$ cat src/rtl/key_cmd_encoder_if.sv
// key_cmd_encoder_if
//   Valid/ready command stream from the key front-end to the LED controller.
//   Signals:
//     valid     command byte available on data_out
//     ready     consumer accepts the byte when valid && ready at a rising edge
//     data_out  8-bit command byte
//   Modports:
//     master  drives valid/data_out, samples ready (key_cmd_encoder)
//     slave   samples valid/data_out, drives ready (LED controller)

interface key_cmd_encoder_if;
    logic       valid;
    logic       ready;
    logic [7:0] data_out;

    modport master (
        output valid,
        output data_out,
        input  ready
    );

    modport slave (
        input  valid,
        input  data_out,
        output ready
    );
endinterface

$ cat src/rtl/key_cmd_encoder.sv
// key_cmd_encoder
//   Synchronises and debounces three raw push-buttons, turns each press into
//   a command byte and queues the commands in a small FIFO that feeds the LED
//   controller over a valid/ready stream.
//   Ports:
//     clk         single clock, rising edge
//     rst         synchronous active-high reset
//     key_on      raw button, active-high     -> command 8'h01
//     key_off     raw button, active-high     -> command 8'h02
//     key_breath  raw button, active-high     -> command 8'hFF
//     cmd         key_cmd_encoder_if master (valid, ready, data_out)
//     fifo_count  entries currently queued (0..FIFO_DEPTH)
//     dropped     sticky: at least one press was lost since reset
//   Parameters:
//     DEBOUNCE_CYCLES  consecutive cycles at a new level before it is accepted
//     DB_CNT_W         debounce counter width (2**DB_CNT_W > DEBOUNCE_CYCLES)
//     FIFO_DEPTH       queue entries, power of two
//     PTR_W            log2(FIFO_DEPTH)

module key_cmd_encoder #(
    parameter int DEBOUNCE_CYCLES = 4,
    parameter int DB_CNT_W        = 8,
    parameter int FIFO_DEPTH      = 4,
    parameter int PTR_W           = 2
) (
    input  logic                 clk,
    input  logic                 rst,
    input  logic                 key_on,
    input  logic                 key_off,
    input  logic                 key_breath,
    key_cmd_encoder_if.master    cmd,
    output logic [PTR_W:0]       fifo_count,
    output logic                 dropped
);

    localparam int NUM_KEYS = 3;

    localparam logic [DB_CNT_W-1:0] DB_LAST    = DB_CNT_W'(DEBOUNCE_CYCLES - 1);
    localparam logic [PTR_W:0]      FULL_COUNT = (PTR_W + 1)'(FIFO_DEPTH);

    localparam logic [7:0] CMD_ON     = 8'h01;
    localparam logic [7:0] CMD_OFF    = 8'h02;
    localparam logic [7:0] CMD_BREATH = 8'hFF;

    // bit 0 = on, bit 1 = off, bit 2 = breath
    logic [NUM_KEYS-1:0] key_raw;
    logic [NUM_KEYS-1:0] sync_a;
    logic [NUM_KEYS-1:0] sync_b;
    logic [NUM_KEYS-1:0] stable;
    logic [NUM_KEYS-1:0] stable_d;
    logic [NUM_KEYS-1:0] press;
    logic [DB_CNT_W-1:0] db_cnt [NUM_KEYS];

    assign key_raw = {key_breath, key_off, key_on};

    // ------------------------------------------------------------------
    // Two-flop synchronisers; sync_b is the level the debouncer sees.
    // ------------------------------------------------------------------
    always_ff @(posedge clk) begin
        if (rst) begin
            sync_a <= '0;
            sync_b <= '0;
        end else begin
            sync_a <= key_raw;
            sync_b <= sync_a;
        end
    end

    // ------------------------------------------------------------------
    // Debounce: the counter measures how long sync has disagreed with the
    // accepted level; any agreeing cycle restarts the measurement.
    // ------------------------------------------------------------------
    always_ff @(posedge clk) begin
        if (rst) begin
            stable   <= '0;
            stable_d <= '0;
            for (int i = 0; i < NUM_KEYS; i++) begin
                db_cnt[i] <= '0;
            end
        end else begin
            stable_d <= stable;
            for (int i = 0; i < NUM_KEYS; i++) begin
                if (sync_b[i] == stable[i]) begin
                    db_cnt[i] <= '0;
                end else if (db_cnt[i] == DB_LAST) begin
                    stable[i] <= sync_b[i];
                    db_cnt[i] <= '0;
                end else begin
                    db_cnt[i] <= db_cnt[i] + 1'b1;
                end
            end
        end
    end

    // Rising edge of the debounced level; releases produce nothing.
    assign press = stable & ~stable_d;

    // ------------------------------------------------------------------
    // Command encoding with fixed priority breath > off > on. Any losing
    // press in the same cycle is reported through dropped.
    // ------------------------------------------------------------------
    logic       push;
    logic [7:0] push_data;
    logic       collide;

    always_comb begin
        push      = 1'b0;
        push_data = 8'h00;
        if (press[2]) begin
            push      = 1'b1;
            push_data = CMD_BREATH;
        end else if (press[1]) begin
            push      = 1'b1;
            push_data = CMD_OFF;
        end else if (press[0]) begin
            push      = 1'b1;
            push_data = CMD_ON;
        end
    end

    assign collide = (press[2] & (press[1] | press[0])) | (press[1] & press[0]);

    // ------------------------------------------------------------------
    // Command FIFO
    // ------------------------------------------------------------------
    logic [7:0]       mem [FIFO_DEPTH];
    logic [PTR_W-1:0] wr_ptr;
    logic [PTR_W-1:0] rd_ptr;
    logic [PTR_W-1:0] rd_ptr_next;
    logic [PTR_W:0]   count;
    logic [PTR_W:0]   count_next;
    logic             valid_r;
    logic [7:0]       data_r;
    logic [7:0]       head_next;
    logic             full;
    logic             pop;
    logic             push_ok;
    logic             overflow;

    assign full     = (count == FULL_COUNT);
    assign pop      = valid_r & cmd.ready;
    // A full queue still accepts a push when the head leaves in the same cycle.
    assign push_ok  = push & (~full | pop);
    assign overflow = push & full & ~pop;

    assign rd_ptr_next = pop ? rd_ptr + 1'b1 : rd_ptr;

    always_comb begin
        count_next = count;
        case ({push_ok, pop})
            2'b10:   count_next = count + 1'b1;
            2'b01:   count_next = count - 1'b1;
            default: count_next = count;
        endcase
    end

    // The entry being written this cycle is the next head only when the
    // queue ends up holding exactly that one entry (empty push, or
    // push+pop with one entry); otherwise the head is already in memory.
    always_comb begin
        head_next = mem[rd_ptr_next];
        if (push_ok && (wr_ptr == rd_ptr_next)) begin
            head_next = push_data;
        end
    end

    always_ff @(posedge clk) begin
        if (rst) begin
            wr_ptr  <= '0;
            rd_ptr  <= '0;
            count   <= '0;
            valid_r <= 1'b0;
            data_r  <= 8'h00;
            dropped <= 1'b0;
            for (int i = 0; i < FIFO_DEPTH; i++) begin
                mem[i] <= 8'h00;
            end
        end else begin
            if (push_ok) begin
                mem[wr_ptr] <= push_data;
                wr_ptr      <= wr_ptr + 1'b1;
            end
            rd_ptr  <= rd_ptr_next;
            count   <= count_next;
            valid_r <= (count_next != '0);
            // Output register keeps the last head when the queue drains.
            if (count_next != '0) begin
                data_r <= head_next;
            end
            if (collide || overflow) begin
                dropped <= 1'b1;
            end
        end
    end

    assign cmd.valid    = valid_r;
    assign cmd.data_out = data_r;
    assign fifo_count   = count;

endmodule

$ cat src/flat_wrapper.sv
// flat-port wrapper written by rule: the top's interface ports become plain ports
module key_cmd_encoder_flat 
#(
    parameter int DEBOUNCE_CYCLES = 4,
    parameter int DB_CNT_W        = 8,
    parameter int FIFO_DEPTH      = 4,
    parameter int PTR_W           = 2
)
  (clk, rst, key_on, key_off, key_breath, fifo_count, dropped, cmd_valid, cmd_data_out, cmd_ready);
  key_cmd_encoder_if cmd_i ();
  input  logic clk;
  input  logic rst;
  input  logic key_on;
  input  logic key_off;
  input  logic key_breath;
  output logic [PTR_W:0] fifo_count;
  output logic dropped;
  output wire logic [$bits(cmd_i.valid)-1:0] cmd_valid;
  output wire logic [$bits(cmd_i.data_out)-1:0] cmd_data_out;
  input wire logic [$bits(cmd_i.ready)-1:0] cmd_ready;
  assign cmd_valid = cmd_i.valid;
  assign cmd_data_out = cmd_i.data_out;
  assign cmd_i.ready = cmd_ready;
  key_cmd_encoder #(.DEBOUNCE_CYCLES(DEBOUNCE_CYCLES), .DB_CNT_W(DB_CNT_W), .FIFO_DEPTH(FIFO_DEPTH), .PTR_W(PTR_W)) u_core (.clk(clk), .rst(rst), .key_on(key_on), .key_off(key_off), .key_breath(key_breath), .cmd(cmd_i), .fifo_count(fifo_count), .dropped(dropped));
endmodule
$ cat config.mk
export PLATFORM = asap7
export DESIGN_NAME = key_cmd_encoder_flat
export DESIGN_NICKNAME = d
export VERILOG_FILES = /design/src/rtl/key_cmd_encoder_if.sv /design/src/rtl/key_cmd_encoder.sv /design/src/flat_wrapper.sv
export SDC_FILE = /design/constraint.sdc
export NUM_CORES = 1
export LEC_CHECK = 0
export BUFFER_PORTS_ARGS = -buffer_cell BUFx2_ASAP7_75t_R
export CAP_MARGIN = 20
export CELL_PAD_IN_SITES_DETAIL_PLACEMENT = 0
export CELL_PAD_IN_SITES_GLOBAL_PLACEMENT = 1
export CORE_MARGIN = 2
export CORE_UTILIZATION = 53
export CORNER = TC
export CTS_CLUSTER_DIAMETER = 15
export CTS_CLUSTER_SIZE = 20
export DETAILED_ROUTE_END_ITERATION = 10
export PLACE_DENSITY = 0.87
export SYNTH_ARGS = -nofsm -noshare
export SYNTH_HDL_FRONTEND = slang
export SYNTH_SLANG_ARGS = --single-unit
$ cat constraint.sdc
# times in ps, capacitances in fF
create_clock -name clk -period 645 [get_ports clk]
set_clock_uncertainty 20 [all_clocks]
set_input_delay 193.5 -clock clk [delete_from_list [all_inputs] [get_ports clk]]
set_output_delay 193.5 -clock clk [all_outputs]
set_load 1 [all_outputs]
==> flow_summary.toml, run 1 <==
[worst_setup_path]
critPathKind = "primary input to register"
critPathCaptureType = "register"
cp_data_required_time_ps = 670
startpoint_type = "primary input"
arrival_ps = 475
critical_path.max_fanout = 7

[clocking]
clock-sinks = 60
h-tree-depth = 3
clk_pin_slew_worst_paths_ps = 27
cts_tree = "built"
cts_post_setup_buffers_inserted = 0
numCtsBuffers = 9
cts_resized = 0
clk_latency_ps = 61
clock-root-buffer = "BUFx2"
cts_hold_buf = 0
cts_buffer_depth = 2

[global_routing]
track_usage_pct = 5.01
overflow = 0
grt_max_degree = 37
grt_first_pass_wirelength_um = 1090
grt_pass1_vias = 2483

[synthesis]
synth_xor_area_share_pct = 6.13
ys_types = 40
synth_comb_area_leader = "simple AND/OR/NAND/NOR gates"
yosys.area_share.adder_pct = 0.797
synth_seq_cells = 60
postSynthAreaPerCell_um2 = 0.136
synth-compound-area-share_pct = 17.0
async_flop_share_pct = 0
synth.yosys.warnings = 1
synthCells = 310
yosysSeqAreaShare_pct = 41.6
ys.flop_type = "DFFHQNx1"
synth-simple-area-share_pct = 29.2
netlist_area_um2 = 42.1
syn_nets = 317

[final_layout]
register_area_um2 = 17.5
drive_gt1_share_pct = 34.8
diodes = 0
multiInputGateArea_um2 = 22.4
nets = 335
nFillCells = 432
area_growth_pct = 8.21

[die]
die_y_um = 12.9
initial_utilization_pct = 55.0
io_pins = 19
die_width_um = 12.9
coreArea_um2 = 76.5
placementRows = 32
dieArea_um2 = 167

[sta]
rsz0062_at_grt = "false"
max-slew-margin-rel_pct = 62.7
hold_violations = 0
maxSlewViolCount = 0
timing.final.crit_share_pct = 69.7
whs_ps = 28.9
fin_tns_setup_ps = 0
fmax_mhz = 2220
tightest_slew_ps = 119
setup_viol = 0
min_period_ps = 450

[power_and_ir_drop]
ir_drop_mv = 1.03
leakagePower_nw = 42.9
powerDensity_nw_per_um2 = 4780

[placed_design]
hpwl_um = 485
port_buffers = 18
place.gp.congestion = 0.548

[routing]
dr.pass1.iters = 4
vias = 2581
drcViolationCount = 0
m3_length_um = 310
routed_wl_um = 653
wl_per_cell_um = 1.66
drtAntennaViolNets = 0
m2Wirelength_um = 276
drtIter0Drc = 106
dr_wl_m4_um = 45
routed_via_density = 6.55

[min_path]
hold_path_class = "register to register"

[flow_run]
maxCapViolCount = 0

[outcome]
status = "complete, no violations"
[power breakdown]
part	switching (mW)	leakage [nW]	total (mW)	internal (mW)
combinational	0.0188	28.6	0.0382	0.0193
sequential	0.00415	13.2	0.120	0.115
clock	0.0369	1.14	0.0600	0.0232
[worst max-delay path, stage by stage]
cell     delay (ps)
BUFx2            27
AND2x2           27
AND2x4           21
INVx3            11
FAx1             30
INVx1            19
AO21x1           25
OA33x2           40
AOI22x1          37
OA31x2           43
[layout by cell type, fill, tap and decap left out, types with 10 or more instances in the layout]
cell type   n
NAND2x1    37
AND3x1     21
BUFx2      28
AO21x1     12
AND2x2     22
INVx1      25
DFFHQNx1   60
NOR2x1     13
OR3x1      16
OA211x2    16
XNOR2x2    10
[per-stage QoR]
step           std cells  utilization (%)  worst slack (ps)  area, um^2  power, mW
2_1_floorplan        310                -               183        42.1      0.156
3_3_place_gp         381             58.1               137        44.5      0.163
3_5_place_dp         381             58.1               132        44.5      0.163
4_1_cts              394             59.5               198        45.5      0.219
5_1_grt              394             59.5               188        45.5      0.225
6_report             394             59.5               195        45.5      0.218
[cell families after synthesis]
family,after synthesis
AOI/OAI and AO/OA,59
xor gates and xnor gates,16
adders and majority gates,2
buffers and inverters,40
DFF,60
and+or+nand+nor,133
[area by class of cell]
cell class	instances	area share (%)
inverter	29	3.07
sequential	60	38.4
clock inverter	2	0.320
multi-input combinational	210	49.2
tap	64	4.10
timing repair buffer	18	2.88
clock buffer	11	2.05
[routing by layer]
layer | up-vias | part of all wire, % | global-route usage [%]
M7 | - | 0 | 0
M6 | 0 | 0 | 0
M5 | 0 | 3.2 | 1.79
M4 | 18 | 6.9 | 2.13
M3 | 88 | 47 | 9.46
M2 | 1387 | 42 | 11.1
M1 | 1088 | - | -
[state kept, by name, indices dropped and copies added (netlist names)]
signal,flops
u_core.mem,12
u_core.stable,3
u_core.cmd.valid,1
u_core.fifo_count,3
u_core.sync_b,3
u_core.dropped,1
u_core.cmd.data_out,3
u_core.db_cnt,24
u_core.wr_ptr,2
u_core.stable_d,3
u_core.rd_ptr,2
u_core.sync_a,3
[synth_stat cells, types with 2 or more instances]
master     n  area share, %
AND2x2    22            4.6
AND3x1    21            4.4
AND4x1     8            1.9
AO21x1    12            2.5
AO32x1     3           0.83
AOI211x1   3            1.2
AOI21x1    5            1.4
AOI22x1    2           0.69
BUFx2     11            1.9
DFFHQNx1  60             42
INVx1     25            2.6
INVx3      2           0.35
NAND2x1   37            7.7
NOR2x1    13            2.7
NOR3x1     2           0.76
OA211x2   16            4.4
OA21x2     6            1.5
OA31x2     2            1.0
OAI21x1    3           0.83
OR2x2      9            1.9
OR3x1     16            3.3
XNOR2x2   10            3.8
XOR2x2     5            1.9
[worst paths after layout]
kind / startpoint / end / slack (ps) / cells after the start
setup / recovery: cmd_ready / u_core.cmd.data_out[6] / 195 / 10
hold / removal: u_core.sync_a[1] / u_core.sync_b[1] / 29 / 1
setup reg to reg: u_core.stable[2] / u_core.cmd.data_out[6] / 255 / 9
hold reg to reg: u_core.sync_a[1] / u_core.sync_b[1] / 29 / 1
Note: power is estimated with default switching activity, not from simulation.
==> run 2, diff against run 1 <==
--- a/config.mk
+++ b/config.mk
@@ -10,12 +10,12 @@
 export CELL_PAD_IN_SITES_DETAIL_PLACEMENT = 0
 export CELL_PAD_IN_SITES_GLOBAL_PLACEMENT = 1
 export CORE_MARGIN = 2
-export CORE_UTILIZATION = 53
+export CORE_UTILIZATION = 44
 export CORNER = TC
 export CTS_CLUSTER_DIAMETER = 15
 export CTS_CLUSTER_SIZE = 20
 export DETAILED_ROUTE_END_ITERATION = 10
-export PLACE_DENSITY = 0.87
+export PLACE_DENSITY = 0.77
 export SYNTH_ARGS = -nofsm -noshare
 export SYNTH_HDL_FRONTEND = slang
 export SYNTH_SLANG_ARGS = --single-unit
==> constraint.sdc (replaced) <==
# times in ps, capacitances in fF
create_clock -name clk -period 400 [get_ports clk]
set_clock_uncertainty 20 [all_clocks]
set_input_delay 120 -clock clk [delete_from_list [all_inputs] [get_ports clk]]
set_output_delay 120 -clock clk [all_outputs]
set_load 1 [all_outputs]
==> run 2 against run 1 <==
Effect of this change:
- die area grew 14%
- final cell count grew 5.6%
- critical endpoint unchanged
- largest cell class unchanged
- clock power increased by 75%
==> flow_summary.toml, run 2 (synthesized netlist as in run 1, its figures left out) <==
[outcome]
status = "complete, no violations"

[power_and_ir_drop]
powerDensity_nw_per_um2 = 7680
leakagePower_nw = 45.6
ir_drop_mv = 2.10

[clocking]
clk_latency_ps = 63
cts_tree = "built"
h-tree-depth = 3
cts_buffer_depth = 2
clock-sinks = 60
cts_resized = 0
numCtsBuffers = 9
clk_pin_slew_worst_paths_ps = 33
clock-root-buffer = "BUFx2"
cts_hold_buf = 0
cts_post_setup_buffers_inserted = 0

[sta]
maxSlewViolCount = 0
setup_viol = 0
whs_ps = 26.4
hold_violations = 0
min_period_ps = 372
tightest_slew_ps = 77.3
max-slew-margin-rel_pct = 75.9
fmax_mhz = 2690
rsz0062_at_grt = "false"
timing.final.crit_share_pct = 92.9

[final_layout]
final_common_cell = "DFFHQNx1"
final_cell_mix = "60 x DFFHQNx1, 37 x NAND2x1, 27 x BUFx2, 25 x INVx1, 22 x AND2x2"
largest_register_ffs = 24
nets = 349
utilization_pct = 51.4
area_growth_pct = 12.2
diodes = 0
reg_top3 = "u_core.db_cnt: 24 flops, u_core.mem: 12 flops"
drive_gt1_share_pct = 37.9
largest-register = "u_core.db_cnt"
stdcell_count = 416

[routing]
drcViolationCount = 0
vias = 2664
drtIter0Drc = 57
routed_via_density = 6.40
dr.pass1.iters = 3
drtAntennaViolNets = 0
routed_wl_um = 687
wl_per_cell_um = 1.65

[worst_setup_path]
cp_slowest_stage_delay_ps = 68
startpoint_type = "register"
reg2reg_slack_ps = 28
critPathCaptureType = "register"
critPathKind = "register to register"
r2r-end = "u_core.cmd.data_out[6]"
reg2reg_depth = 10
slowest_stage = "DFFHQNx1"
path_depth = 10
worstPathCellList = "INVx1 > OA222x2 > AND2x4 > INVx3 > FAx1 > INVx1 > AO21x1 > OA33x2 > AOI22x1 > OA31x2"
cp_data_required_time_ps = 429
arrival_ps = 400
critical_path.most_common_cell = "INVx1"
cpLargestDelayFamily = "compound AO/OA/AOI/OAI gates"
crit_buf_inv = 3
reg2reg_from = "u_core.stable_d[0]"
critical_path.max_fanout = 7

[placed_design]
place.gp.congestion = 0.541
hpwl_um = 508
dp.cells = 401
port_buffers = 18

[die]
io_pins = 19
coreArea_um2 = 91.9
die_y_um = 13.8
placementRows = 35
die_width_um = 13.8
initial_utilization_pct = 45.8
dieArea_um2 = 190

[min_path]
holdPathEnd = "u_core.sync_b[0]"
min_from = "u_core.sync_a[0]"
min_path_cells = 1
hold_path_class = "register to register"

[flow_run]
maxCapViolCount = 0

[global_routing]
grt_first_pass_wirelength_um = 1140
grt_max_degree = 22
overflow = 0
track_usage_pct = 4.50
grt_pass1_vias = 2456
run 2: worst register-to-register path: stages, from the launching register on:
cell	delay, ps
DFFHQNx1	68
INVx1	14
OA222x2	38
AND2x4	23
INVx3	8
FAx1	26
INVx1	19
AO21x1	25
OA33x2	40
AOI22x1	37
OA31x2	42
run 2: worst max-delay path by stage:
stage	endpoint	startpoint	slack (ps)
2_1_floorplan	u_core.cmd.data_out[6]	cmd_ready	12
3_3_place_gp	u_core.cmd.data_out[6]	cmd_ready	-9
3_5_place_dp	u_core.cmd.data_out[6]	cmd_ready	-13
4_1_cts	u_core.cmd.data_out[6]	u_core.stable_d[0]	29
5_1_grt	u_core.cmd.data_out[6]	u_core.stable_d[0]	14
6_report	u_core.cmd.data_out[6]	u_core.stable_d[0]	28
run 2: metal layers:
| layer | GRT usage [%] | vias to the layer above | wire length [um] |
|---|---|---|---|
| M6 | 0 | 0 | 0 |
| M5 | 1.20 | 0 | 12 |
| M2 | 10.2 | 1442 | 302 |
| M4 | 1.91 | 18 | 39 |
| M1 | - | 1117 | - |
| M7 | 0 | - | 0 |
| M3 | 8.59 | 87 | 333 |
run 2: metrics by stage:
stage | cell area [um^2] | setup TNS, ps | power (mW) | setup WS [ps]
finish | 47.2 | 0 | 0.363 | 28.4
global route | 47.2 | 0 | 0.376 | 13.8
CTS | 47.2 | 0 | 0.366 | 28.7
detailed placement | 46.0 | -30.0 | 0.266 | -12.5
global placement | 46.0 | -18.7 | 0.266 | -8.76
floorplan | 42.1 | 0 | 0.251 | 11.9
run 2: layout make-up:
cell class                      instances  area [um^2]
Multi-Input combinational cell        210         22.4
Timing Repair Buffer                   32         2.65
Clock buffer                           12         1.01
Inverter                               29         1.40
Sequential cell                        60         17.5
Clock inverter                          3        0.248
Fill cell                             451         44.6
Tap cell                               70         2.04
run 2: power by group:
| part | switching [mW] | leakage [nW] | internal, mW |
|---|---|---|---|
| Combinational | 0.0310 | 31.1 | 0.0345 |
| Sequential | 0.00622 | 13.2 | 0.186 |
| Clock | 0.0655 | 1.30 | 0.0396 |
| Total | 0.103 | 45.6 | 0.260 |
==> run 3, diff against run 2 <==
--- a/config.mk
+++ b/config.mk
@@ -15,7 +15,7 @@
 export CTS_CLUSTER_DIAMETER = 15
 export CTS_CLUSTER_SIZE = 20
 export DETAILED_ROUTE_END_ITERATION = 10
-export PLACE_DENSITY = 0.77
+export PLACE_DENSITY = 0.75
 export SYNTH_ARGS = -nofsm -noshare
 export SYNTH_HDL_FRONTEND = slang
 export SYNTH_SLANG_ARGS = --single-unit
==> run 3 against run 2 <==
Effect of this change:
- final area is 1.7% higher
- largest cell class unchanged
- first-iteration DRC count is 47% higher
- via count is 0.23% lower
- global-route usage hardly changed
- flip-flop and latch count stayed put
- maximum frequency is 2.0% lower
- final cell count is 0.96% higher
- non-clock buffer count is 3 higher
- critical endpoint unchanged
- critical path depth stayed put
==> flow_summary.toml, run 3 (synthesized netlist as in run 1, its figures left out) <==
[sta]
fin_ws_ps = 20.7
fmax_mhz = 2640
maxSlewViolCount = 0
timing.final.crit_share_pct = 94.8
max-slew-margin-rel_pct = 78.8
min_period_ps = 379
rsz0062_at_grt = "false"
setup_viol = 0
hold_violations = 0
tightest_slew_ps = 67.7

[min_path]
min_path_cells = 1
min_from = "u_core.sync_a[1]"
hold_path_class = "register to register"
holdPathEnd = "u_core.sync_b[1]"

[worst_setup_path]
critical_path.most_common_cell = "INVx1"
cp_data_required_time_ps = 430
r2r-end = "u_core.cmd.data_out[6]"
worstPathCellList = "INVx1 > OA222x2 > AND2x4 > INVx3 > FAx1 > INVx1 > AO21x1 > OA33x2 > AOI22x1 > OA31x2"
reg2reg_slack_ps = 21
cp_slowest_stage_delay_ps = 67
critPathCaptureType = "register"
arrival_ps = 409
crit_buf_inv = 3
startpoint_type = "register"
slowest_stage = "DFFHQNx1"
critPathKind = "register to register"
reg2reg_from = "u_core.stable_d[2]"
reg2reg_depth = 10
critical_path.max_fanout = 7
cpLargestDelayFamily = "compound AO/OA/AOI/OAI gates"

[final_layout]
final_cell_mix = "60 x DFFHQNx1, 37 x NAND2x1, 27 x BUFx2, 25 x INVx1, 22 x AND2x2"
final_common_cell = "DFFHQNx1"
fin_area_um2 = 48.0
register_area_um2 = 17.5
reg_top3 = "u_core.db_cnt: 24 flops, u_core.mem: 12 flops"
diodes = 0
multiInputGateArea_um2 = 22.4
area_growth_pct = 14.1
drive_gt1_share_pct = 38.6
nFillCells = 478
largest_register_ffs = 24
largest-register = "u_core.db_cnt"
nets = 352

[power_and_ir_drop]
power.internal_mw = 0.297
powerDensity_nw_per_um2 = 8320
leakagePower_nw = 47.0
power_frac_clock_pct = 35.6
switching_share_pct = 25.6
pwr-share-seq_pct = 48.1
p_sw_mw = 0.102
comb_power_share_pct = 16.3
ir_drop_mv = 2.79
total_power_mw = 0.399

[die]
placementRows = 35
die_y_um = 13.8
io_pins = 19
dieArea_um2 = 190
coreArea_um2 = 91.9
die_width_um = 13.8
initial_utilization_pct = 45.8

[global_routing]
track_usage_pct = 4.48
overflow = 0
grt_max_degree = 16
grt_first_pass_wirelength_um = 1130
grt_pass1_vias = 2408

[routing]
dr.pass1.iters = 2
drcViolationCount = 0
drtAntennaViolNets = 0
routed_wl_um = 669
drtIter0Drc = 84
vias = 2658
routed_via_density = 6.33
wl_per_cell_um = 1.59

[clocking]
h-tree-depth = 3
cts_hold_buf = 0
numCtsBuffers = 9
clk_latency_ps = 62
clock-root-buffer = "BUFx2"
clock-sinks = 60
cts_post_setup_buffers_inserted = 0
cts_buffer_depth = 2
cts_tree = "built"
clk_pin_slew_worst_paths_ps = 32
cts_resized = 0

[placed_design]
place_area_um2 = 46.2
hpwl_um = 502
place.gp.congestion = 0.561
port_buffers = 18
pre_cts_ws_ps = -10.3

[flow_run]
maxCapViolCount = 0

[outcome]
status = "complete, no violations"
run 3: cell type report:
class                      count  share of cell area, %
clock buffer                  15                   3.67
clock inverter                 1                  0.152
inverter                      29                   2.92
multi-input combinational    210                   46.6
sequential                    60                   36.4
tap                           70                   4.25
timing repair buffer          35                   5.95
run 3: per-stage QoR:
stage	TNS (ps)	utilization [%]	hold WS (ps)	instances
floorplan	0	-	28.9	310
global placement	-15.8	50.3	28.8	404
detailed placement	-23.3	50.3	29.1	404
CTS	0	52.3	25.7	420
global route	0	52.3	26.9	420
finish	0	52.3	26.0	420
run 3: how the worst max path moves through the flow:
stage / start / end / slack (ps) / depth (start not counted)
finish: u_core.stable_d[2] / u_core.cmd.data_out[6] / 21 / 10
global route: u_core.stable_d[0] / u_core.cmd.data_out[6] / 8 / 10
CTS: u_core.stable_d[2] / u_core.cmd.data_out[6] / 20 / 10
detailed placement: cmd_ready / u_core.cmd.data_out[6] / -10 / 10
global placement: cmd_ready / u_core.cmd.data_out[6] / -8 / 10
floorplan: cmd_ready / u_core.cmd.data_out[6] / 12 / 9
run 3: worst reg2reg max path: stages, from the launching register on:
cell and delay, ps:
DFFHQNx1 67, INVx1 15, OA222x2 44, AND2x4 28, INVx3 8, FAx1 26, INVx1 18, AO21x1 24
OA33x2 39, AOI22x1 36, OA31x2 43
run 3: per-layer routing:
metal	share of wire [%]	wire length, um	up-vias	global-route usage, %
M1	-	-	1125	-
M5	2.2	15	0	1.51
M7	0	0	-	0
M4	4.9	33	12	1.78
M3	45	300	66	7.80
M6	0	0	0	0
M2	48	320	1455	10.9
run 3: power groups by stage:
stage | registers (mW) | clock network, mW | logic [mW]
after global routing | 0.192 | 0.151 | 0.0697
after detailed placement | 0.200 | 0 | 0.0661
after CTS | 0.192 | 0.144 | 0.0663
after global placement | 0.200 | 0 | 0.0658
final | 0.192 | 0.142 | 0.0653
after floorplan | 0.199 | 0 | 0.0519
